This run uses the IHP SG13G2 PDK with a modified .lib file. The gates' delay, capacitance and power values were changed, so the results differ from those of the original IHP SG13G2. The other PDK files (.lef, .gds, wire RC) are unchanged.

**config.mk**
```make
export PLATFORM = ihp-sg13g2
export DESIGN_NAME = cdb_arbiter_flat
export DESIGN_NICKNAME = d
export VERILOG_FILES = /design/src/rtl/cdb_arbiter_if.sv /design/src/rtl/cdb_arbiter.sv /design/src/flat_wrapper.sv
export SDC_FILE = /design/constraint.sdc
export NUM_CORES = 1
export LEC_CHECK = 0
export BUFFER_PORTS_ARGS = -buffer_cell sg13g2_buf_2
export CORE_MARGIN = 20
export CORE_UTILIZATION = 55
export DETAILED_ROUTE_END_ITERATION = 6
export HOLD_SLACK_MARGIN = 0.12
export LIB_FILES = /design/modified/sg13g2_stdcell_typ_1p20V_25C.lib
export PLACE_DENSITY = 0.82
export SLEW_MARGIN = 20
export SYNTH_ARGS = -nofsm -noshare
export SYNTH_HDL_FRONTEND = slang
export SYNTH_SLANG_ARGS = --single-unit
```
**constraint.sdc**
```tcl
create_clock -name clk -period 2.3 [get_ports clk]
set_input_delay 0.115 -clock clk [delete_from_list [all_inputs] [get_ports clk]]
set_output_delay 0.115 -clock clk [all_outputs]
set_load 0.01 [all_outputs]
```
**src/rtl/cdb_arbiter_if.sv**
```systemverilog
// Bundle between the functional units and the CDB arbiter: packed per-source result inputs,
// per-source ready/sent handshakes and the broadcast common data bus.
interface cdb_arbiter_if #(
  parameter int unsigned NUM_SRC = 4,
  parameter int unsigned PHYS_W  = 6,
  parameter int unsigned ROB_W   = 5
);
  logic [NUM_SRC-1:0]        src_valid;
  logic [NUM_SRC-1:0]        src_ready;
  logic [NUM_SRC*PHYS_W-1:0] src_pd;
  logic [NUM_SRC*5-1:0]      src_rd;
  logic [NUM_SRC*ROB_W-1:0]  src_rob_index;
  logic [NUM_SRC*32-1:0]     src_result;

  logic                      cdb_valid;
  logic [PHYS_W-1:0]         cdb_pd;
  logic [4:0]                cdb_rd;
  logic [ROB_W-1:0]          cdb_rob_index;
  logic [31:0]               cdb_result;
  logic [NUM_SRC-1:0]        cdb_sent;

  // Functional-unit side: produces results, observes ready and the broadcast.
  modport master (
    output src_valid, src_pd, src_rd, src_rob_index, src_result,
    input  src_ready, cdb_valid, cdb_pd, cdb_rd, cdb_rob_index, cdb_result, cdb_sent
  );

  // Arbiter side.
  modport slave (
    input  src_valid, src_pd, src_rd, src_rob_index, src_result,
    output src_ready, cdb_valid, cdb_pd, cdb_rd, cdb_rob_index, cdb_result, cdb_sent
  );
endinterface

```
**src/rtl/cdb_arbiter.sv**
```systemverilog
// Common data bus arbiter: per-source result FIFOs, round-robin grant, registered CDB broadcast.
// Optional macro CDB_BYPASS_EN lets an empty source's input win the CDB at its own accept edge.
module cdb_arbiter #(
  parameter int unsigned NUM_SRC = 4,
  parameter int unsigned DEPTH   = 2,
  parameter int unsigned PHYS_W  = 6,
  parameter int unsigned ROB_W   = 5
) (
  input  logic         clk,
  input  logic         rst,
  input  logic         flush,
  cdb_arbiter_if.slave bus
);
  localparam int unsigned RD_W   = 5;
  localparam int unsigned DATA_W = 32;
  localparam int unsigned PTR_W  = (DEPTH > 1) ? $clog2(DEPTH) : 1;
  localparam int unsigned CNT_W  = $clog2(DEPTH + 1);
  localparam int unsigned SRC_W  = (NUM_SRC > 1) ? $clog2(NUM_SRC) : 1;

  typedef struct packed {
    logic [PHYS_W-1:0] pd;
    logic [RD_W-1:0]   rd;
    logic [ROB_W-1:0]  rob_index;
    logic [DATA_W-1:0] result;
  } cdb_entry_t;

  cdb_entry_t       fifo_mem   [NUM_SRC][DEPTH];
  logic [PTR_W-1:0] wr_ptr     [NUM_SRC];
  logic [PTR_W-1:0] wr_ptr_nxt [NUM_SRC];
  logic [PTR_W-1:0] rd_ptr     [NUM_SRC];
  logic [PTR_W-1:0] rd_ptr_nxt [NUM_SRC];
  logic [CNT_W-1:0] cnt        [NUM_SRC];
  logic [CNT_W-1:0] cnt_nxt    [NUM_SRC];

  logic [SRC_W-1:0]   rr_ptr, rr_ptr_nxt;
  cdb_entry_t         cdb_q, cdb_nxt;
  logic               cdb_valid_q, cdb_valid_nxt;
  logic [NUM_SRC-1:0] cdb_sent_q, cdb_sent_nxt;

  cdb_entry_t         src_entry  [NUM_SRC];
  cdb_entry_t         head_entry [NUM_SRC];
  logic [NUM_SRC-1:0] src_ready;
  logic [NUM_SRC-1:0] occupied;
  logic [NUM_SRC-1:0] byp_req;
  logic [NUM_SRC-1:0] req;
  logic [NUM_SRC-1:0] grant;
  logic [NUM_SRC-1:0] push;
  logic [NUM_SRC-1:0] pop;
  logic               found;
  logic [SRC_W-1:0]   gnt_idx;

  function automatic logic [SRC_W-1:0] rr_idx(input logic [SRC_W-1:0] base, input int unsigned k);
    return SRC_W'((32'(base) + k) % NUM_SRC);
  endfunction

  // Unpack the per-source input lanes and the FIFO heads.
  always_comb begin
    for (int unsigned i = 0; i < NUM_SRC; i++) begin
      src_entry[i].pd        = bus.src_pd[i*PHYS_W +: PHYS_W];
      src_entry[i].rd        = bus.src_rd[i*RD_W +: RD_W];
      src_entry[i].rob_index = bus.src_rob_index[i*ROB_W +: ROB_W];
      src_entry[i].result    = bus.src_result[i*DATA_W +: DATA_W];
      head_entry[i]          = fifo_mem[i][rd_ptr[i]];
      src_ready[i]           = (cnt[i] != CNT_W'(DEPTH));
      occupied[i]            = (cnt[i] != '0);
    end
  end

  // Requesters: non-empty FIFOs, plus empty sources presenting a result when bypass is built in.
  always_comb begin
    byp_req = '0;
`ifdef CDB_BYPASS_EN
    byp_req = ~occupied & bus.src_valid & {NUM_SRC{~flush}};
`endif
    req = occupied | byp_req;
  end

  // Round-robin pick, CDB next state and FIFO pointer/count updates.
  always_comb begin
    wr_ptr_nxt    = wr_ptr;
    rd_ptr_nxt    = rd_ptr;
    cnt_nxt       = cnt;
    rr_ptr_nxt    = rr_ptr;
    cdb_nxt       = cdb_q;
    cdb_valid_nxt = 1'b0;
    cdb_sent_nxt  = '0;
    grant         = '0;
    push          = '0;
    pop           = '0;
    found         = 1'b0;
    gnt_idx       = '0;

    for (int unsigned k = 0; k < NUM_SRC; k++) begin
      if (!found && !flush && req[rr_idx(rr_ptr, k)]) begin
        found   = 1'b1;
        gnt_idx = rr_idx(rr_ptr, k);
      end
    end

    if (found) begin
      grant[gnt_idx]        = 1'b1;
      cdb_valid_nxt         = 1'b1;
      cdb_sent_nxt[gnt_idx] = 1'b1;
      rr_ptr_nxt            = rr_idx(gnt_idx, 1);
      cdb_nxt               = occupied[gnt_idx] ? head_entry[gnt_idx] : src_entry[gnt_idx];
    end

    for (int unsigned i = 0; i < NUM_SRC; i++) begin
      pop[i]  = grant[i] && occupied[i];
      // A bypassed result goes straight to the CDB and never occupies the FIFO.
      push[i] = bus.src_valid[i] && src_ready[i] && !flush && !(grant[i] && !occupied[i]);
      if (flush) begin
        wr_ptr_nxt[i] = '0;
        rd_ptr_nxt[i] = '0;
        cnt_nxt[i]    = '0;
      end else begin
        if (push[i]) wr_ptr_nxt[i] = wr_ptr[i] + PTR_W'(1);
        if (pop[i])  rd_ptr_nxt[i] = rd_ptr[i] + PTR_W'(1);
        case ({push[i], pop[i]})
          2'b10:   cnt_nxt[i] = cnt[i] + CNT_W'(1);
          2'b01:   cnt_nxt[i] = cnt[i] - CNT_W'(1);
          default: cnt_nxt[i] = cnt[i];
        endcase
      end
    end
  end

  always_ff @(posedge clk or negedge rst) begin
    if (!rst) begin
      wr_ptr      <= '{default: '0};
      rd_ptr      <= '{default: '0};
      cnt         <= '{default: '0};
      rr_ptr      <= '0;
      cdb_q       <= '0;
      cdb_valid_q <= 1'b0;
      cdb_sent_q  <= '0;
    end else begin
      wr_ptr      <= wr_ptr_nxt;
      rd_ptr      <= rd_ptr_nxt;
      cnt         <= cnt_nxt;
      rr_ptr      <= rr_ptr_nxt;
      cdb_q       <= cdb_nxt;
      cdb_valid_q <= cdb_valid_nxt;
      cdb_sent_q  <= cdb_sent_nxt;
    end
  end

  // Result storage needs no reset; occupancy is tracked by the counts.
  always_ff @(posedge clk) begin
    for (int unsigned i = 0; i < NUM_SRC; i++) begin
      if (push[i]) fifo_mem[i][wr_ptr[i]] <= src_entry[i];
    end
  end

  assign bus.src_ready     = src_ready;
  assign bus.cdb_valid     = cdb_valid_q;
  assign bus.cdb_sent      = cdb_sent_q;
  assign bus.cdb_pd        = cdb_q.pd;
  assign bus.cdb_rd        = cdb_q.rd;
  assign bus.cdb_rob_index = cdb_q.rob_index;
  assign bus.cdb_result    = cdb_q.result;
endmodule

```
**src/flat_wrapper.sv**
```systemverilog
// flat-port wrapper written by rule: the top's interface ports become plain ports
module cdb_arbiter_flat 
#(
  parameter int unsigned NUM_SRC = 4,
  parameter int unsigned DEPTH   = 2,
  parameter int unsigned PHYS_W  = 6,
  parameter int unsigned ROB_W   = 5
)
  (clk, rst, flush, bus_src_valid, bus_src_pd, bus_src_rd, bus_src_rob_index, bus_src_result, bus_src_ready, bus_cdb_valid, bus_cdb_pd, bus_cdb_rd, bus_cdb_rob_index, bus_cdb_result, bus_cdb_sent);
  cdb_arbiter_if #(.NUM_SRC(NUM_SRC), .PHYS_W(PHYS_W), .ROB_W(ROB_W)) bus_i ();
  input  logic clk;
  input  logic rst;
  input  logic flush;
  input wire logic [$bits(bus_i.src_valid)-1:0] bus_src_valid;
  input wire logic [$bits(bus_i.src_pd)-1:0] bus_src_pd;
  input wire logic [$bits(bus_i.src_rd)-1:0] bus_src_rd;
  input wire logic [$bits(bus_i.src_rob_index)-1:0] bus_src_rob_index;
  input wire logic [$bits(bus_i.src_result)-1:0] bus_src_result;
  output wire logic [$bits(bus_i.src_ready)-1:0] bus_src_ready;
  output wire logic [$bits(bus_i.cdb_valid)-1:0] bus_cdb_valid;
  output wire logic [$bits(bus_i.cdb_pd)-1:0] bus_cdb_pd;
  output wire logic [$bits(bus_i.cdb_rd)-1:0] bus_cdb_rd;
  output wire logic [$bits(bus_i.cdb_rob_index)-1:0] bus_cdb_rob_index;
  output wire logic [$bits(bus_i.cdb_result)-1:0] bus_cdb_result;
  output wire logic [$bits(bus_i.cdb_sent)-1:0] bus_cdb_sent;
  assign bus_i.src_valid = bus_src_valid;
  assign bus_i.src_pd = bus_src_pd;
  assign bus_i.src_rd = bus_src_rd;
  assign bus_i.src_rob_index = bus_src_rob_index;
  assign bus_i.src_result = bus_src_result;
  assign bus_src_ready = bus_i.src_ready;
  assign bus_cdb_valid = bus_i.cdb_valid;
  assign bus_cdb_pd = bus_i.cdb_pd;
  assign bus_cdb_rd = bus_i.cdb_rd;
  assign bus_cdb_rob_index = bus_i.cdb_rob_index;
  assign bus_cdb_result = bus_i.cdb_result;
  assign bus_cdb_sent = bus_i.cdb_sent;
  cdb_arbiter #(.NUM_SRC(NUM_SRC), .DEPTH(DEPTH), .PHYS_W(PHYS_W), .ROB_W(ROB_W)) u_core (.clk(clk), .rst(rst), .flush(flush), .bus(bus_i));
endmodule
```
**ihp-sg13g2_excerpts/config.mk**
```make
# Some lines of ihp-sg13g2/config.mk
# A value set with ?= is a default, which the design's own settings replace.
export DONT_USE_CELLS += \
sg13g2_lgcp_1 \
sg13g2_sighold \
sg13g2_slgcp_1 \
sg13g2_dfrbp_2
export IO_PLACER_V ?= Metal2
export IO_PLACER_H ?= Metal3
export MIN_ROUTING_LAYER    ?= Metal2
export MAX_ROUTING_LAYER    ?= Metal5
```
**ihp-sg13g2_excerpts/tech.lef**
```lef
# Some lines of ihp-sg13g2/lef/sg13g2_tech.lef
LAYER Metal2
  TYPE ROUTING ;
  DIRECTION VERTICAL ;
  PITCH 0.48 ;
  WIDTH 0.20 ;
END Metal2
LAYER Metal3
  TYPE ROUTING ;
  DIRECTION HORIZONTAL ;
  PITCH 0.42 ;
  WIDTH 0.20 ;
END Metal3
LAYER Metal4
  TYPE ROUTING ;
  DIRECTION VERTICAL ;
  PITCH 0.48 ;
  WIDTH 0.20 ;
END Metal4
LAYER Metal5
  TYPE ROUTING ;
  DIRECTION HORIZONTAL ;
  PITCH 0.42 ;
  WIDTH 0.20 ;
END Metal5
# Some lines of ihp-sg13g2/lef/sg13g2_stdcell.lef
SITE CoreSite
  CLASS CORE ;
  SIZE 0.48 BY 3.78 ;
END CoreSite
```
**ihp-sg13g2_excerpts/setRC.tcl**
```tcl
# Some lines of ihp-sg13g2/setRC.tcl
# Resistance in kohm and capacitance in pF, per um of wire. Final timing uses extracted values instead.
set_layer_rc -layer Metal2 -resistance 2.53519E-03 -capacitance 1.69121E-04
set_layer_rc -layer Metal3 -resistance 1.54329E-03 -capacitance 1.82832E-04
set_layer_rc -layer Metal4 -resistance 6.31424E-04 -capacitance 1.66454E-04
set_layer_rc -layer Metal5 -resistance 6.84051E-04 -capacitance 8.57431E-05
set_wire_rc -signal -resistance 2.07259E-03 -capacitance 1.73072E-04
set_wire_rc -clock -resistance 2.48603E-03 -capacitance 1.44812E-04
```
**ihp-sg13g2_excerpts/modified/cells.lib**
```liberty
/* Modified .lib (not the original IHP SG13G2 values) */
/* Excerpt of the modified library that the flow read. Cells: for some kinds of gate, the type with
   the most instances after synthesis of run 1. Some cells of the worst setup path after layout of
   run 1 are included. Delay tables are given for some arcs of that path, cut to the rows and
   columns near its slews and loads. Of an arc's conditions, only those that set its delay on the
   path are kept. Further tables are examples, with their first few index points only. Other cells,
   attributes and tables are omitted. */
/* /design/modified/sg13g2_stdcell_typ_1p20V_25C.lib (modified) */
library (sg13g2_stdcell_typ_1p20V_25C) {
  delay_model : table_lookup;
  capacitive_load_unit (1,pf);
  leakage_power_unit : "1pW";
  time_unit : "1ns";
  voltage_unit : "1V";
  nom_voltage : 1.2;
  power_lut_template (POWER_7x7ds1) {
    variable_1 : input_transition_time;
    variable_2 : total_output_net_capacitance;
  }
  lu_table_template (TIMING_DELAY_7x7ds1) {
    variable_1 : input_net_transition;
    variable_2 : total_output_net_capacitance;
  }
  power_lut_template (passive_POWER_7x1ds1) {
    variable_1 : input_transition_time;
  }
  cell (sg13g2_a22oi_1) {
    area : 10.8486;
    cell_leakage_power : 133.31;
    pin (Y) {
      direction : "output";
      function : "!((A1*A2)+(B1*B2))";
      timing () {
        related_pin : "B2";
        timing_sense : negative_unate;
        timing_type : combinational;
        when : "(A1 * !A2)";
        cell_rise (TIMING_DELAY_7x7ds1) {
          index_1 ("0.0966, 0.174");
          index_2 ("0.001, 0.0234");
          values ( \
            "0.0897604, 0.253484", \
            "0.110448, 0.292932" \
          );
        }
      }
    }
    pin (A1) {
      direction : "input";
      capacitance : 0.0030105;
    }
    pin (A2) {
      direction : "input";
      capacitance : 0.00300282;
    }
    pin (B1) {
      direction : "input";
      capacitance : 0.00294673;
    }
    pin (B2) {
      direction : "input";
      capacitance : 0.00292493;
    }
  }
  cell (sg13g2_and3_1) {
    area : 12.7008;
    cell_leakage_power : 186.261;
    pin (X) {
      direction : "output";
      function : "(A*B*C)";
      timing () {
        related_pin : "A";
        timing_sense : positive_unate;
        timing_type : combinational;
        cell_rise (TIMING_DELAY_7x7ds1) {
          index_1 ("0.0186, 0.0966, 0.174");
          index_2 ("0.001, 0.0234");
          values ( \
            "0.124962, 0.230056", \
            "0.169163, 0.274967", \
            "0.20134, 0.309278" \
          );
        }
      }
    }
    pin (A) {
      direction : "input";
      capacitance : 0.00289072;
    }
    pin (B) {
      direction : "input";
      capacitance : 0.00286643;
    }
    pin (C) {
      direction : "input";
      capacitance : 0.00287563;
    }
  }
  cell (sg13g2_buf_1) {
    area : 7.2576;
    cell_leakage_power : 90.4599;
    pin (X) {
      direction : "output";
      function : "A";
    }
    pin (A) {
      direction : "input";
      capacitance : 0.00226339;
    }
  }
  cell (sg13g2_buf_4) {
    area : 14.5152;
    pin (X) {
      direction : "output";
      function : "A";
      timing () {
        related_pin : "A";
        timing_sense : positive_unate;
        timing_type : combinational;
        cell_fall (TIMING_DELAY_7x7ds1) {
          index_1 ("0.174, 0.3294, 0.6408");
          index_2 ("0.001, 0.0936, 0.156");
          values ( \
            "0.127016, 0.195657, 0.231906", \
            "0.162837, 0.23642, 0.272794", \
            "0.21017, 0.293273, 0.330619" \
          );
        }
      }
    }
    pin (A) {
      direction : "input";
      capacitance : 0.00370215;
    }
  }
  cell (sg13g2_dfrbpq_1) {
    area : 48.9888;
    cell_leakage_power : 627.935;
    pin (Q) {
      direction : "output";
      function : "IQ";
      timing () {
        related_pin : "CLK";
        timing_sense : non_unate;
        timing_type : rising_edge;
        cell_fall (TIMING_DELAY_7x7ds1) {
          index_1 ("0.0186, 0.0966, 0.174");
          index_2 ("0.0234, 0.039");
          values ( \
            "0.276036, 0.321725", \
            "0.325846, 0.371716", \
            "0.359181, 0.405001" \
          );
        }
      }
    }
    pin (CLK) {
      direction : "input";
      capacitance : 0.00224344;
      internal_power () {
        rise_power (passive_POWER_7x1ds1) {
          index_1 ("0.0186, 0.0966, 0.174");
          values ( \
            "0.00729089, 0.00703593, 0.00705335" \
          );
        }
      }
    }
    pin (D) {
      direction : "input";
      capacitance : 0.00114989;
    }
    pin (RESET_B) {
      direction : "input";
      capacitance : 0.00412019;
    }
    ff (IQ,IQN) {
      clear : "RESET_B'";
      clocked_on : "CLK";
      next_state : "D";
    }
  }
  cell (sg13g2_inv_1) {
    area : 5.4432;
    cell_leakage_power : 69.3035;
    pin (Y) {
      direction : "output";
      function : "!(A)";
      timing () {
        related_pin : "A";
        timing_sense : negative_unate;
        timing_type : combinational;
        cell_rise (TIMING_DELAY_7x7ds1) {
          index_1 ("0.0186, 0.0966");
          index_2 ("0.001, 0.0234");
          values ( \
            "0.027968, 0.11546", \
            "0.0541734, 0.173235" \
          );
        }
      }
    }
    pin (A) {
      direction : "input";
      capacitance : 0.00312552;
    }
  }
  cell (sg13g2_mux2_1) {
    area : 18.144;
    cell_leakage_power : 234.022;
    pin (X) {
      direction : "output";
      function : "(!S*A0)+(S*A1)";
      timing () {
        related_pin : "A0";
        timing_sense : positive_unate;
        timing_type : combinational;
        cell_rise (TIMING_DELAY_7x7ds1) {
          index_1 ("0.0186, 0.0966, 0.174");
          index_2 ("0.001, 0.0234");
          values ( \
            "0.108867, 0.206182", \
            "0.157805, 0.255578", \
            "0.191107, 0.290111" \
          );
        }
      }
      internal_power () {
        related_pin : "S";
        rise_power (POWER_7x7ds1) {
          index_1 ("0.0186, 0.0966");
          index_2 ("0.001, 0.0234");
          values ( \
            "0.00816909, 0.00851163", \
            "0.00808689, 0.00841206" \
          );
        }
      }
    }
    pin (A0) {
      direction : "input";
      capacitance : 0.00222444;
    }
    pin (A1) {
      direction : "input";
      capacitance : 0.00230769;
    }
    pin (S) {
      direction : "input";
      capacitance : 0.00404025;
    }
  }
  cell (sg13g2_nand2_1) {
    area : 7.2576;
    pin (Y) {
      direction : "output";
      function : "!(A*B)";
      timing () {
        related_pin : "A";
        timing_sense : negative_unate;
        timing_type : combinational;
        cell_rise (TIMING_DELAY_7x7ds1) {
          index_1 ("0.0186, 0.0966");
          index_2 ("0.001, 0.0234, 0.039");
          values ( \
            "0.0209006, 0.0799115, 0.119688", \
            "0.0402092, 0.119152, 0.160348" \
          );
        }
      }
    }
    pin (A) {
      direction : "input";
      capacitance : 0.00291479;
    }
    pin (B) {
      direction : "input";
      capacitance : 0.0030079;
    }
  }
  cell (sg13g2_nand2b_1) {
    area : 9.072;
    cell_leakage_power : 82.3155;
    pin (Y) {
      direction : "output";
      function : "!(!A_N*B)";
    }
    pin (A_N) {
      direction : "input";
      capacitance : 0.0022646;
    }
    pin (B) {
      direction : "input";
      capacitance : 0.00305562;
    }
  }
  cell (sg13g2_nor2b_1) {
    area : 9.072;
    cell_leakage_power : 110.719;
    pin (Y) {
      direction : "output";
      function : "!(A+!B_N)";
      timing () {
        related_pin : "A";
        timing_sense : negative_unate;
        timing_type : combinational;
        cell_rise (TIMING_DELAY_7x7ds1) {
          index_1 ("0.0186, 0.0966");
          index_2 ("0.001, 0.0234");
          values ( \
            "0.0452122, 0.215153", \
            "0.0745652, 0.260301" \
          );
        }
      }
    }
    pin (A) {
      direction : "input";
      capacitance : 0.00239725;
    }
    pin (B_N) {
      direction : "input";
      capacitance : 0.00185806;
    }
  }
  cell (sg13g2_o21ai_1) {
    area : 9.072;
    cell_leakage_power : 153.234;
    pin (Y) {
      direction : "output";
      function : "!((A1+A2)*B1)";
      timing () {
        related_pin : "B1";
        timing_sense : negative_unate;
        timing_type : combinational;
        when : "(!A1 * A2)";
        cell_fall (TIMING_DELAY_7x7ds1) {
          index_1 ("0.0186, 0.0966, 0.174");
          index_2 ("0.001, 0.0234, 0.039");
          values ( \
            "0.024426, 0.100337, 0.151748", \
            "0.041055, 0.131924, 0.184109", \
            "0.0498852, 0.158926, 0.214651" \
          );
        }
      }
      internal_power () {
        related_pin : "B1";
        rise_power (POWER_7x7ds1) {
          index_1 ("0.0186, 0.0966");
          index_2 ("0.001, 0.0234, 0.039");
          values ( \
            "0.00126008, 0.0016422, 0.00163653", \
            "0.00114597, 0.00146658, 0.00149558" \
          );
        }
      }
    }
    pin (A1) {
      direction : "input";
      capacitance : 0.00370871;
    }
    pin (A2) {
      direction : "input";
      capacitance : 0.00367466;
    }
    pin (B1) {
      direction : "input";
      capacitance : 0.00353059;
    }
  }
  cell (sg13g2_or2_1) {
    area : 9.072;
    cell_leakage_power : 82.7244;
    pin (X) {
      direction : "output";
      function : "(A+B)";
      timing () {
        related_pin : "B";
        timing_sense : positive_unate;
        timing_type : combinational;
        cell_fall (TIMING_DELAY_7x7ds1) {
          index_1 ("0.0966, 0.174, 0.3294");
          index_2 ("0.0234, 0.039");
          values ( \
            "0.282776, 0.338495", \
            "0.320018, 0.376096", \
            "0.375591, 0.432009" \
          );
        }
      }
    }
    pin (A) {
      direction : "input";
      capacitance : 0.00192563;
    }
    pin (B) {
      direction : "input";
      capacitance : 0.00179175;
    }
  }
  cell (sg13g2_tiehi) {
    area : 7.2576;
    cell_leakage_power : 36.001;
    pin (L_HI) {
      direction : "output";
      function : "1";
    }
  }
  cell (sg13g2_xnor2_1) {
    area : 14.5152;
    cell_leakage_power : 179.186;
    pin (Y) {
      direction : "output";
      function : "!(A^B)";
      timing () {
        related_pin : "A";
        timing_sense : non_unate;
        timing_type : combinational;
        cell_rise (TIMING_DELAY_7x7ds1) {
          index_1 ("0.0186, 0.0966, 0.174");
          index_2 ("0.001, 0.0234");
          values ( \
            "0.0723468, 0.247932", \
            "0.108977, 0.290715", \
            "0.131733, 0.327668" \
          );
        }
      }
    }
    pin (A) {
      direction : "input";
      capacitance : 0.00545314;
    }
    pin (B) {
      direction : "input";
      capacitance : 0.00493566;
    }
  }
}
```
# results with the modified .lib
* Word level (Yosys, flattened, before mapping) *
Memory sizes are Yosys's and may differ from the RTL's.
Cells that the tools add are included.

word-level totals
  bits in writable memories = 384
  memories = 1
  output and inout port bits = 57
  bits of input ports = 199
  flip-flop bits (word level) = 71
  logic and storage cells = 221

memory list
  memory           depth  bits a word  rd ports  clocked after Yosys merged registers in  wr ports  RTL line           RTL
  u_core.fifo_mem  4      96           4         0                                        4         cdb_arbiter.sv:27  cdb_entry_t fifo_mem [NUM_SRC][DEPTH];

cells by class
  muxes and demuxes = 81
  equal/unequal tests = 12
  reductions and logical operators = 60
  bitwise logic cells = 9
  $add $sub $neg = 20
  magnitude comparators = 19

operators with widths
  kind                   number
  $mux W48               21
  $mux W96               4
  $bmux W48 S2           2
  $demux W48 S1          4
  $logic_and A1 B1 Y1    32
  $mux W1                31
  $reduce_bool A2 Y1     12
  $ge A2 B2 Y1 const B   8
  $mux W2                8
  $not A1 Y2             8
  $pmux W2 S2            4
  $lt A2 B3 Y1 const B   5
  $add A2 B1 Y2 const B  6
  $logic_not A1 Y1       12
  $reduce_bool A3 Y1     4
  $bmux W1 S2            5
  $add A1 B1 Y1 const B  8
  $eq A2 B1 Y1 const B   4
  $eq A2 B2 Y1 const B   4
  $lt A2 B1 Y1 const B   4
  $ne A2 B2 Y1 const B   4
  $sub A2 B1 Y2 const B  4
  $add A2 B2 Y2 const B  2
  $mux W4                1
  other kinds (4)        4

* Depth between registers and ports, before layout *
Gate-level depths: netlist of run 1.

  depth in word-level cells = 28
  depth in mapped cells = 12
  depth with buffers taken out = 7

* Worst setup path after synthesis of run 1 *
No wires, ideal clock.

  kind = register to register
  start point = reg u_core.cnt[6] (netlist bit)
  end point = reg u_core.cnt[1] (netlist bit)
  path buffers = 4
  period minus slack after synthesis = 1649 ps
  setup time = 187 ps
  slack = 651 ps
  required time = 2113 ps
  data arrival time = 1462 ps
  stages on the path, launching flop included = 11
  path through = dfrbpq_1 buf_16 or2_1 buf_2 a22oi_1 and3_1 buf_8 and2_2 buf_8 a221oi_1 nor4_2

on the way
  word-level cells in the longest chain between the ends = 28
  elaborated cells between the ends (all ways) = 42
  classes of those cells = order compare: 2; eq/ne: 2; mux: 21; reduce/logical: 17

ends and longest elaborated chain
  item                                                 RTL line            RTL
  start: declaration                                   cdb_arbiter.sv:32   logic [CNT_W-1:0] cnt [NUM_SRC];
  start signal: assignment                             cdb_arbiter.sv:140  cnt <= cnt_nxt;
  $reduce_bool A2 Y1 (*)                               cdb_arbiter.sv:65   occupied[i] = (cnt[i] != '0);
  $bmux W1 S2                                          cdb_arbiter.sv:94   if (!found && !flush && req[rr_idx(rr_ptr, k)]) begin
  $mux W1 (not written as such)                        cdb_arbiter.sv:94
  $logic_and A1 B1 Y1                                  cdb_arbiter.sv:94
  $mux W1                                              cdb_arbiter.sv:94
  $logic_not A1 Y1                                     cdb_arbiter.sv:94
  $logic_and A1 B1 Y1 (2 in a row)                     cdb_arbiter.sv:94
  $mux W1                                              cdb_arbiter.sv:94
  [12 not listed]                                      -
  $mux W4 (*)                                          -
  named net u_core.cdb_sent_nxt[3]                     cdb_arbiter.sv:38   logic [NUM_SRC-1:0] cdb_sent_q, cdb_sent_nxt;
  $logic_and A1 B1 Y1                                  cdb_arbiter.sv:111  push[i] = bus.src_valid[i] && src_ready[i] && !flush && !(grant[i] && !occupied[i]);
  $logic_not A1 Y1                                     cdb_arbiter.sv:111
  $logic_and A1 B1 Y1                                  cdb_arbiter.sv:111
  $eq A2 B1 Y1 / $eq A2 B2 Y1 (equally long branches)  cdb_arbiter.sv:119  case ({push[i], pop[i]})
  $pmux W2 S2                                          cdb_arbiter.sv:119
  $mux W2                                              cdb_arbiter.sv:112  if (flush) begin

Mark *: on every way through the listed nets, which the timed path passes. The rest lies on a longest branch. The select of a mux whose other input is x is not followed.
A chain may end at the register's enable or synchronous reset.

* Final worst setup path of run 1 *
  start point = reg u_core.cnt[2] (netlist bit)
  end point = reg u_core.cdb_q (netlist bit u_core.bus.cdb_result[29])

on the way
  word-level cells in the longest chain between the ends = 22
  elaborated cells between the ends (all ways) = 37
  classes of those cells = mux: 25; bitwise: 1; reduce/logical: 11

ends and longest elaborated chain
  item                                         RTL line            RTL
  $reduce_bool A2 Y1 (*)                       cdb_arbiter.sv:65
  $bmux W1 S2                                  cdb_arbiter.sv:94
  $mux W1 (not written as such)                cdb_arbiter.sv:94
  $logic_and A1 B1 Y1                          cdb_arbiter.sv:94
  $mux W1                                      cdb_arbiter.sv:94
  $logic_not A1 Y1                             cdb_arbiter.sv:94
  $logic_and A1 B1 Y1 (2 in a row)             cdb_arbiter.sv:94
  $mux W1                                      cdb_arbiter.sv:94
  [3 not listed]                               -
  $mux W1                                      cdb_arbiter.sv:94
  $logic_not A1 Y1                             cdb_arbiter.sv:94
  $logic_and A1 B1 Y1 (2 in a row)             cdb_arbiter.sv:94
  $mux W2                                      cdb_arbiter.sv:94
  $not A2 Y3 (not written as such)             cdb_arbiter.sv:105  cdb_nxt = occupied[gnt_idx] ? head_entry[gnt_idx] : src_entry[gnt_idx];
  $bmux W48 S2                                 cdb_arbiter.sv:105
  $mux W48 (not written as such) (2 in a row)  cdb_arbiter.sv:105
  $mux W48                                     cdb_arbiter.sv:105
  end signal: assignment                       cdb_arbiter.sv:142  cdb_q <= cdb_nxt;
  end: declaration                             cdb_arbiter.sv:36   cdb_entry_t cdb_q, cdb_nxt;

Mark *: on every way between the ends. The rest lies on a longest branch, timed or not. The select of a mux whose other input is x is not followed.

* Use of the excerpt's cells after synthesis of run 1 *
cells by type
  cell type                      number  total area (sq um)
  mux2_1                         482     8745.4
  dfrbpq_1                       455     22289.9
  o21ai_1                        173     1569.5
  nand2b_1                       123     1115.9
  buf_1                          75      544.3
  a22oi_1                        50      542.4
  nand2_1                        32      232.2
  nor2b_1                        30      272.2
  buf_4                          14      203.2
  xnor2_1                        8       116.1
  inv_1                          6       32.7
  or2_1                          4       36.3
  and3_1                         3       38.1
  tiehi                          1       7.3
  types not in the excerpt (20)  206     2318.8
  all cells                      1662    38064.2

* Cell delays on the worst setup path of the routed design of run 1 *
Extracted parasitics: loads include the wires, and delays are computed at the effective capacitance, not at the whole load.

start of the path
  kind = register to register
  launch clock arrival = 0.4070 ns

arc by arc
  cell type  pins      transitions   input wire delay (ns)  input slew (ns)  fanout  load (pF)  cell delay (ns)
  dfrbpq_1   CLK to Q  rise to fall  0.0000                 0.0237           7       0.0235     0.2795
  or2_1      B to X    fall to fall  0.0002                 0.1029           6       0.0282     0.3027
  a22oi_1    B2 to Y   fall to rise  0.0004                 0.1533           3       0.0173     0.2339
  nand4_1    B to Y    rise to fall  0.0001                 0.2127           2       0.0157     0.2348
  buf_4      A to X    fall to fall  0.0002                 0.2148           8       0.0561     0.1767
  buf_2      A to X    fall to fall  0.0023                 0.0633           8       0.0444     0.1429
  buf_1      A to X    fall to fall  0.0002                 0.0824           3       0.0146     0.1160
  nand2_1    A to Y    fall to rise  0.0002                 0.0558           1       0.0045     0.0407
  o21ai_1    B1 to Y   rise to fall  0.0000                 0.0474           1       0.0138     0.0771
  a221oi_1   A2 to Y   fall to rise  0.0004                 0.0845           1       0.0130     0.2948

end of the path
  data arrival time = 2.3105 ns
  required time = 2.4596 ns
  slack = 0.1490 ns

# results with the modified .lib
==> impl_metrics.csv, run 1 <==
group,metric,value,unit
status,outcome,"finished, violations left",
status,violations,"max-fanout violations",
place,placed_cells,2342,
power,leakagePower,1.22,uW
clock_tree,cts_root_buffer,"buf_8",
finish,instances_no_fill,2622,
worst_setup_path,startpoint,"u_core.cnt[2]$_DFFE_PN0P_",
place,portBuffers,255,
clock_tree,clk_latency,410,ps
sta,rsz0062_at_grt,"false",
clock_tree,clkSlewWorstSetupHoldPaths,20,ps
routing,wl,93200,um
yosys,synthSimpleGateAreaFrac,6.22,%
floorplan,boundaryPins,256,
finish,insertedDiodeCount,0,
routing,drt-pass1-iter-count,5,
routing,routedWlPerCell,35.5,um
yosys,synthMuxAreaShare,23.0,%
sta,fin_crit_sh,93.5,%
yosys,synth_common_cells,"482 x mux2_1, 455 x dfrbpq_1, 173 x o21ai_1",
min_path,hp-class,"in -> reg",
clock_tree,clock_sinks,455,
sta,max_freq,465,MHz
clock_tree,cts_buffers,74,
yosys,synth_most_common_cell,"mux2_1",
yosys,ys_warn_count,1,
global_routing,grt_overflow,0,
place,dp_hpwl,70100,um
worst_setup_path,criticalPathCategory,"reg -> reg",
job,drv_cap,0,
routing,dr_total_vias,16200,
finish,synthToLayoutAreaGrowth,31.3,%
floorplan,rows,68,
routing,drt_iter0_drc,1226,
routing,drc,0,
worst_setup_path,worst_r2r_path_depth,9,
routing,ant_nets,0,
power,ir_drop,0.00689,V
yosys,synth_area,38100,um2
floorplan,design.core.area,67500,um2
yosys,yosys.area.top_type_share,58.6,%
yosys,synth_top_cell_by_area,"dfrbpq_1",
finish,fin_nets,2815,
power,cellPowerDensity,526,nW/um2
yosys,syn_avg_cell_area,22.9,um2
worst_setup_path,r2r_slack,150,ps
clock_tree,cts_resized,0,
global_routing,grt_pass1_wl,135000,um
worst_setup_path,endpoint,"u_core.bus.cdb_result[29]$_DFFE_PN0P_",
yosys,ys_ff_latch,455,
yosys,ys_seq_area_share,58.6,%
sta,period_minus_slack,2150,ps
sta,setup_viol,0,
clock_tree,htree_levels,4,
sta,finalHoldViolCount,0,
worst_setup_path,cp_max_fo,8,
floorplan,chipWidth,303,um
worst_setup_path,cp.required,2460,ps
yosys,syn_inst,1662,
clock_tree,cts_tree,"done",
floorplan,taps,0,
sta,slew_violations,0,
place,gp_congestion,0.569,
worst_setup_path,timing.rr.start,"u_core.cnt[2]$_DFFE_PN0P_",
floorplan,initial_core_util,56.4,%
yosys,synth-xor-area-share,0.610,%
sta,fin_skew,7.75,ps
floorplan,die_area,91900,um2
clock_tree,post-cts-setup-buffers,0,
global_routing,grt_max_degree,17,
yosys,synth.distinct_cells,34,
sta,tns,0,ps
routing,viasPerCell,6.17,
global_routing,grt_pass1_vias,16500,
global_routing,antenna_found_initial,0,
yosys,synth_comb_area_leader,"multiplexers",
yosys,ys_top_cells_by_area,"dfrbpq_1 59%, mux2_1 23%, o21ai_1 4.1%",
clock_tree,hold_buffers,198,
yosys,ys.flop_type,"dfrbpq_1",
sta,drv_fanout,1,
sta,worst_pin_slew,426,ps
worst_setup_path,worst-endpoint-arrival,2310,ps
worst_setup_path,start_kind,"flip-flop",
yosys,synth_compound_area_share,7.50,%
worst_setup_path,r2r-end,"u_core.bus.cdb_result[29]$_DFFE_PN0P_",
sta,relSlewSlack,83.0,%
finish,drive_gt1_share,13.8,%
floorplan,die_height,303,um
global_routing,grt_usage,12.9,%
worst_setup_path,timing.critical_path.to_type,"flip-flop",
clock_tree,clock_path_buffers,3,
==> cell type report <==
type                    instances  area, um2
repair buffers                641       7000
fillers                      2550      17500
clock buffers                  82       3660
tie cells                     384       2790
flip-flops and latches        455      22300
multi-input cells            1052      14200
inverters                       8       61.7
==> per-layer routing <==
layer | vias up | GRT usage [%] | wire length [um] | share of wire, %
Metal1 | 7806 | - | - | -
Metal5 | - | 0.0517 | 204 | 0.22
Metal2 | 7742 | 33.9 | 50000 | 54
Metal4 | 15 | 0.628 | 4870 | 5.2
Metal3 | 615 | 18.9 | 38100 | 41
==> worst min-delay path by stage <==
stage | start | end | slack, ps | cells past startpoint
CTS | bus_src_pd[22] | u_core.fifo_mem[3][94]$_DFFE_PP_ | 270 | 3
detailed placement | bus_src_rd[3] | u_core.fifo_mem[0][88]$_DFFE_PP_ | 370 | 2
floorplan | rst | u_core.bus.cdb_pd[0]$_DFFE_PN0P_ | 240 | 0
finish | bus_src_rob_index[2] | u_core.fifo_mem[0][82]$_DFFE_PP_ | 330 | 3
global placement | bus_src_result[22] | u_core.fifo_mem[0][70]$_DFFE_PP_ | 360 | 2
global route | bus_src_result[71] | u_core.fifo_mem[2][55]$_DFFE_PP_ | 290 | 3
==> layout by cell type, fill, tap and decap left out, drive strengths merged <==
master / synthesis / final
tiehi: 1 / 384
dfrbpq: 455 / 455
nor2: 25 / 25
dlygate4sd3: 0 / 198
nand3: 30 / 30
and3: 3 / 3
nand3b: 1 / 1
xnor2: 8 / 8
buf: 146 / 525
a221oi: 27 / 27
inv: 8 / 8
xor2: 8 / 8
o21ai: 173 / 173
a21oi: 36 / 36
a21o: 2 / 2
nor3: 4 / 4
nor4: 3 / 3
nand2b: 123 / 123
and4: 1 / 1
or2: 4 / 4
a22oi: 50 / 50
nand2: 32 / 32
mux2: 482 / 482
nand4: 7 / 7
nor2b: 30 / 30
and2: 3 / 3
==> critical path, cell delays in order (launching register included) <==
cell and delay, ps:
dfrbpq_1 280, or2_1 300, a22oi_1 230, nand4_1 230
buf_4 180, buf_2 140, buf_1 120, nand2_1 40
o21ai_1 80, a221oi_1 290
==> sequential cells by signal, indices dropped and copies added, names as in the netlist, 5 cells and up <==
register and cells:
u_core.bus.cdb_pd 6, u_core.bus.cdb_rd 5, u_core.bus.cdb_result 32, u_core.bus.cdb_rob_index 5
u_core.cnt 8, u_core.fifo_mem 384
==> logic make-up (layout without fill, tap and decap cells) <==
group / after synthesis / in the layout
other cells: 1 / 384
simple gates: 266 / 266
buf+inv: 154 / 731
compound gates: 288 / 288
flops: 455 / 455
xor+xnor: 16 / 16
mux: 482 / 482
==> stage by stage <==
step	area (um2)	total power, uW	utilization, %	hold WS, ps	setup slack, ps
global route	50000	27500	74.1	291	56.7
global placement	43100	19700	63.9	361	361
floorplan	40800	16900	-	243	651
CTS	50000	26000	74.1	272	230
finish	50000	26300	74.1	329	149
detailed placement	43100	20100	63.9	365	238
==> report_power, final <==
| part | total, uW | internal (uW) | switching [uW] |
|---|---|---|---|
| registers | 11900 | 10500 | 1460 |
| clock network | 5700 | 3360 | 2350 |
| logic | 8660 | 3720 | 4940 |
| total | 26300 | 17500 | 8750 |
No activity file was read; power rests on OpenSTA's default activity.
==> run 2, diff against run 1 <==
--- a/config.mk
+++ b/config.mk
@@ -6,7 +6,7 @@
 export NUM_CORES = 1
 export LEC_CHECK = 0
 export BUFFER_PORTS_ARGS = -buffer_cell sg13g2_buf_2
-export CORE_MARGIN = 20
+export CORE_MARGIN = 22
 export CORE_UTILIZATION = 55
 export DETAILED_ROUTE_END_ITERATION = 6
 export HOLD_SLACK_MARGIN = 0.12
# results with the modified .lib
==> run 2 against run 1 <==
  * The run still ends with max-fanout violations unresolved
  * Wire length rose by 2.0%
  * Clock power about the same
  * Sequential power barely moved
  * Combinational power increased by 1%
  * First-iteration DRC count rose by 7.9%
  * Count of clock-buffer cells in the layout did not move
  * Critical path type unchanged
  * Critical endpoint is now u_core.bus.cdb_rob_index[0]$_DFFE_PN0P_
  * Highest routed layer unchanged
==> impl_metrics.csv, run 2 (synthesis gave the netlist of run 1 again) <==
group,metric,value,unit
status,outcome,"finished, violations left",
status,violations,"max-fanout violations",
clock_tree,clock_sinks,455,
global_routing,grt_max_degree,17,
worst_setup_path,cp.required,2550,ps
worst_setup_path,start_kind,"flip-flop",
sta,worst_pin_slew,620,ps
routing,dr_total_vias,16200,
finish,insertedDiodeCount,0,
routing,routedWlPerCell,36.2,um
finish,largest_reg_flops,384,
routing,drt_iter0_drc,1323,
min_path,hold_depth,3,
place,place_area,43200,um2
sta,fin_crit_sh,92.9,%
routing,drt-pass1-iter-count,5,
floorplan,rows,69,
sta,tns,0,ps
global_routing,grt_pass1_wl,136000,um
worst_setup_path,worst-endpoint-arrival,2390,ps
job,drv_cap,0,
clock_tree,clkSlewWorstSetupHoldPaths,20,ps
floorplan,initial_core_util,55.6,%
sta,slew_violations,0,
worst_setup_path,timing.critical_path.to_type,"flip-flop",
sta,fin_skew,6.53,ps
sta,relSlewSlack,75.3,%
clock_tree,cts_tree,"done",
worst_setup_path,cp_max_fo,8,
global_routing,grt_overflow,0,
sta,drv_fanout,1,
clock_tree,cts_root_buffer,"buf_8",
finish,final_area,50100,um2
floorplan,chipWidth,307,um
clock_tree,clock_path_buffers,3,
routing,ant_nets,0,
finish,final_cell_mix,"482 x mux2_1, 455 x dfrbpq_1, 384 x tiehi",
floorplan,die_height,307,um
floorplan,design.core.area,68500,um2
worst_setup_path,r2r_slack,160,ps
global_routing,grt_usage,12.9,%
worst_setup_path,cp_slowest_cell,"dfrbpq_1",
clock_tree,clk_latency,410,ps
global_routing,antenna_found_initial,0,
power,leakagePower,1.26,uW
place,portBuffers,255,
worst_setup_path,cp_cell_sequence,"or2_2, a21oi_1, a221oi_1, buf_1, buf_1, buf_1, a22oi_1, nand2b_1, o21ai_1",
sta,finalHoldViolCount,0,
finish,fin_nets,2819,
sta,rsz0062_at_grt,"false",
worst_setup_path,max_stage_delay,300,ps
min_path,hp-class,"in -> reg",
global_routing,grt_pass1_vias,16500,
finish,drive_gt1_share,14.1,%
routing,wl,95100,um
place,gp_congestion,0.570,
place,dp_hpwl,70700,um
routing,viasPerCell,6.15,
floorplan,taps,0,
worst_setup_path,criticalPathCategory,"reg -> reg",
sta,period_minus_slack,2140,ps
finish,synthToLayoutAreaGrowth,31.5,%
floorplan,boundaryPins,256,
power,ir_drop,0.00962,V
clock_tree,htree_levels,4,
worst_setup_path,critPathMostFrequentCell,"buf_1",
clock_tree,cts_buffers,74,
floorplan,die_area,94300,um2
power,cellPowerDensity,528,nW/um2
sta,max_freq,468,MHz
finish,final_common_cell,"mux2_1",
routing,drc,0,
worst_setup_path,worst_r2r_path_depth,9,
sta,setup_viol,0,
run 2: cell count changes in the layout (fill, tap and decap cells not counted):
cell / previous run / this run
buf_1: 170 / 167
buf_2: 268 / 272
buf_4: 4 / 6
buf_8: 3 / 4
or2_1: 4 / 3
or2_2: 0 / 1
run 2: critical path, delay by kind of cell, from the launching register on:
family	cells	cell delay, ps
AOI/OAI and AO/OA	4	660
buffers and inverters	3	660
and+or+nand+nor	2	350
DFF	1	300
run 2: power breakdown:
part	switching, uW	internal (uW)
clock network	2340	3350
registers	1500	10500
logic	5040	3740
run 2: final timing paths:
kind | start | end
worst min-delay path | bus_src_pd[15] | u_core.fifo_mem[2][45]$_DFFE_PP_
worst max-delay path | u_core.cnt[2]$_DFFE_PN0P_ | u_core.bus.cdb_rob_index[0]$_DFFE_PN0P_
worst min register to register | u_core.bus.cdb_result[29]$_DFFE_PN0P_ | u_core.bus.cdb_result[29]$_DFFE_PN0P_
max in group asynchronous | rst | u_core.wr_ptr[3]$_DFFE_PN0P_
worst max register to register | u_core.cnt[2]$_DFFE_PN0P_ | u_core.bus.cdb_rob_index[0]$_DFFE_PN0P_
min in group asynchronous | rst | u_core.bus.cdb_pd[5]$_DFFE_PN0P_
run 2: layout make-up:
type                       instances  area, um2
clock buffer                      82       3660
fill                            2627      18400
inverter                           8       61.7
multi-input combinational       1052      14200
sequential                       455      22300
tie                              384       2790
timing repair buffer             645       7060
run 2: through the flow:
stage / std cells / hold WS (ps) / setup slack, ps / utilization [%] / total power [uW]
6_report: 2626 / 325 / 163 / 73.1 / 26400
3_3_place_gp: 2345 / 355 / 321 / 63.0 / 19800
2_1_floorplan: 2045 / 243 / 651 / - / 16900
4_1_cts: 2625 / 251 / 120 / 73.1 / 26100
3_5_place_dp: 2345 / 361 / 113 / 63.0 / 20200
5_1_grt: 2626 / 282 / 41.8 / 73.1 / 27600
run 2: metal layers:
metal	up-vias	wire length (um)	track usage, %
Metal1	7838	-	-
Metal4	18	5280	1.09
Metal3	590	40100	19.4
Metal5	-	90	0
Metal2	7712	49600	32.6
run 2: timing repair:
item / CTS / global route
endpoints found under the setup margin: 0 / 8
setup buffers: 0 / 1
hold buffers: 198 / 0
resized for setup: 0 / 1
hold endpoints to repair: 401 / 0
==> run 3, diff against run 2 <==
--- a/config.mk
+++ b/config.mk
@@ -5,6 +5,7 @@
 export SDC_FILE = /design/constraint.sdc
 export NUM_CORES = 1
 export LEC_CHECK = 0
+export ABC_AREA = 1
 export BUFFER_PORTS_ARGS = -buffer_cell sg13g2_buf_2
 export CORE_MARGIN = 22
 export CORE_UTILIZATION = 55
# results with the modified .lib
==> run 3 against run 2 <==
  * The flow still finishes with violations (max-fanout violations)
  * Core utilization down 1.0 points
  * Clock skew up 0.98 ps
  * Design area up 4.1%
  * Non-clock buffer count up 78
  * Via count up 28%
  * Register-to-register slack worse by 40 ps
  * Die area up 4.2%
  * Combinational power up 12%
  * Sequential share of layout area down 1.7 points
==> impl_metrics.csv, run 3 <==
group,metric,value,unit
worst_setup_path,cp.required,2540,ps
yosys,synth_common_cells,"615 x nand2_1, 572 x o21ai_1, 455 x dfrbpq_1",
place,dp_hpwl,77900,um
yosys,synth_most_common_cell,"nand2_1",
routing,dr_total_vias,20800,
sta,tns,0,ps
yosys,syn_inst,2481,
power,clockPowerShare,20.7,%
yosys,synth_top_cell_by_area,"dfrbpq_1",
worst_setup_path,cp_cell_sequence,"inv_8, nand2_1, nand2_1, nand3_1, nand3_1, buf_1, nand2_1, nor2_2, nand3_1, nand2_2, buf_4, nand2_2, buf_4, inv_8, nand2b_1, nand2_1, nand2_1, o21ai_1",
yosys,syn_avg_cell_area,16.1,um2
worst_setup_path,r2r_slack,120,ps
sta,fin_skew,7.51,ps
routing,wl,104000,um
place,dpl_worst_slack,52.9,ps
finish,final_cell_mix,"614 x nand2_1, 572 x o21ai_1, 453 x dfrbpq_1",
clock_tree,clkSlewWorstSetupHoldPaths,30,ps
sta,worst_pin_slew,334,ps
power,seqPwrFrac,43.5,%
yosys,ys_top_cells_by_area,"dfrbpq_1 56%, o21ai_1 13%, nand2_1 11%",
floorplan,taps,0,
power,p_sw_share,39.3,%
worst_setup_path,criticalPathCategory,"reg -> reg",
power,cellPowerDensity,529,nW/um2
worst_setup_path,worst-endpoint-arrival,2420,ps
yosys,synth_area,40000,um2
clock_tree,cts_root_buffer,"buf_8",
sta,max_freq,459,MHz
yosys,ys_warn_count,1,
global_routing,grt_use_metal4,1.31,%
global_routing,grt_pass1_vias,20100,
clock_tree,clk_latency,410,ps
worst_setup_path,start_kind,"flip-flop",
finish,fin_nets,3673,
finish,drive_gt1_share,11.5,%
floorplan,rows,71,
sta,period_minus_slack,2180,ps
routing,drc,0,
sta,slew_violations,0,
clock_tree,cts_tree,"done",
worst_setup_path,r2r-end,"u_core.cnt[0]$_DFFE_PN0P_",
global_routing,grt_max_degree,17,
routing,routedWlPerCell,30.0,um
finish,final_common_cell,"nand2_1",
routing,ant_nets,0,
routing,drt_iter0_drc,1804,
finish,largest_reg_flops,384,
place,gp_congestion,0.543,
worst_setup_path,cp_max_fo,8,
yosys,yosys.area.top_type_share,55.8,%
global_routing,grt_overflow,0,
floorplan,initial_core_util,55.3,%
worst_setup_path,timing.critical_path.to_type,"flip-flop",
clock_tree,cts_buffers,74,
power,p_sw,10800,uW
worst_setup_path,cp_slowest_cell,"dfrbpq_2",
power,ir_drop,0.0129,V
sta,relSlewSlack,86.7,%
status,violations,"max-fanout violations",
floorplan,die_area,98300,um2
min_path,whs_endpoint,"u_core.fifo_mem[1][13]$_DFFE_PP_",
clock_tree,clock_sinks,455,
worst_setup_path,worst_r2r_path_depth,18,
finish,fillers,3009,
worst_setup_path,critPathMostFrequentCell,"nand2_1",
routing,viasPerCell,5.96,
yosys,synth.distinct_cells,28,
global_routing,grt.busiest_layer,"Metal2",
global_routing,grt_pass1_wl,152000,um
sta,setup_viol,0,
global_routing,antenna_found_initial,0,
sta,rsz0062_at_grt,"true",
yosys,ys_seq_area_share,55.8,%
sta,finalHoldViolCount,0,
global_routing,metal2_usage,34.6,%
sta,drv_fanout,1,
yosys,ys.flop_type,"dfrbpq_1",
finish,multi_input_area,14600,um2
global_routing,metal3_usage,20.1,%
clock_tree,htree_levels,4,
global_routing,grt_usage,13.6,%
clock_tree,clock_path_buffers,3,
power,leakagePower,1.31,uW
routing,drt-pass1-iter-count,5,
worst_setup_path,timing.rr.start,"u_core.rr_ptr[0]$_DFFE_PN0P_",
floorplan,boundaryPins,256,
finish,synthToLayoutAreaGrowth,30.4,%
yosys,ys_ff_latch,455,
floorplan,design.core.area,72300,um2
power,p_comb_share,35.8,%
floorplan,die_height,314,um
min_path,hp-class,"in -> reg",
min_path,worstHoldStart,"bus_src_result[45]",
finish,seq_area,22300,um2
sta,setup_ws,123,ps
sta,fin_crit_sh,94.7,%
finish,insertedDiodeCount,0,
power,p_int,16700,uW
floorplan,chipWidth,314,um
min_path,hold_depth,4,
worst_setup_path,max_stage_delay,320,ps
status,outcome,"finished, violations left",
place,portBuffers,255,
job,drv_cap,0,
[run 3: changes by cell type after synthesis, moves of 23 or more]
cell	change
nand2_1	+583
o21ai_1	+399
mux2_1	-390
inv_1	+200
nand3_1	+101
buf_1	+60
a22oi_1	-50
nor2b_1	-29
a221oi_1	-27
a21oi_1	-23
[run 3: worst max path at each step]
stage / to / depth (start not counted) / start / slack [ps]
finish: u_core.cnt[0]$_DFFE_PN0P_ / 18 / u_core.rr_ptr[0]$_DFFE_PN0P_ / 120
global route: u_core.cnt[0]$_DFFE_PN0P_ / 19 / u_core.rr_ptr[1]$_DFFE_PN0P_ / -20
CTS: u_core.cnt[0]$_DFFE_PN0P_ / 17 / u_core.rr_ptr[0]$_DFFE_PN0P_ / 20
detailed placement: u_core.cnt[0]$_DFFE_PN0P_ / 17 / u_core.rr_ptr[1]$_DFFE_PN0P_ / 50
global placement: u_core.bus.cdb_rob_index[3]$_DFFE_PN0P_ / 15 / u_core.rr_ptr[0]$_DFFE_PN0P_ / 180
floorplan: u_core.bus.cdb_rd[2]$_DFFE_PN0P_ / 19 / u_core.cnt[7]$_DFFE_PN0P_ / 590
[run 3: per-layer routing]
| layer | wire (um) | vias to the layer above |
|---|---|---|
| Metal3 | 43500 | 1002 |
| Metal2 | 52900 | 9712 |
| Metal4 | 8030 | 17 |
| Metal5 | 120 | - |
| Metal1 | - | 10000 |
[run 3: timing repair]
| item | CTS | global route |
|---|---|---|
| hold endpoints to repair | 394 | 0 |
| setup buffers | 0 | 7 |
| cloned | 0 | 0 |
| hold buffers | 199 | 0 |
| pin swaps | 0 | 4 |
| endpoints found under the setup margin | 2 | 58 |
| gates resized for setup | 1 | 6 |
[run 3: cells by family after synthesis]
logic type / count (synthesis) / share of synthesized area (%)
simple gates: 939 / 18.8
xor+xnor: 3 / 0.109
mux: 92 / 4.18
flops: 455 / 55.8
other cells: 1 / 0.0182
compound gates: 586 / 13.3
buf+inv: 405 / 7.76
[run 3: metrics by stage]
stage / hold slack (ps) / area (um2) / total power [uW] / util [%] / std cells
after floorplan: 243 / 42700 / 17700 / - / 2864
after global placement: 325 / 45100 / 20600 / 62.4 / 3191
after detailed placement: 332 / 45100 / 21200 / 62.4 / 3192
after CTS: 257 / 52000 / 27100 / 72.0 / 3473
after global routing: 268 / 52100 / 29000 / 72.1 / 3480
final: 307 / 52100 / 27500 / 72.1 / 3480
[run 3: layout make-up]
type                            instances  area share [%]
Inverter                              216            2.38
Sequential cell                       455            42.8
Timing Repair Buffer                  723            14.5
Multi-Input combinational cell       1620            27.9
Tie cell                              384            5.35
Clock buffer                           82            7.02
[run 3: power by group through the flow]
stage	logic, uW	clock network (uW)	registers (uW)
floorplan	6350	0	11300
global placement	8850	0	11800
detailed placement	9240	0	11900
CTS	9500	5650	11900
global route	10900	5930	12200
finish	9860	5700	12000
[run 3: worst max-delay path, delay by kind of cell, from the launching register on]
kind,cells,cell delay [ps]
simple gates,12,1080
compound gates,1,70
flops,1,320
buf+inv,5,530
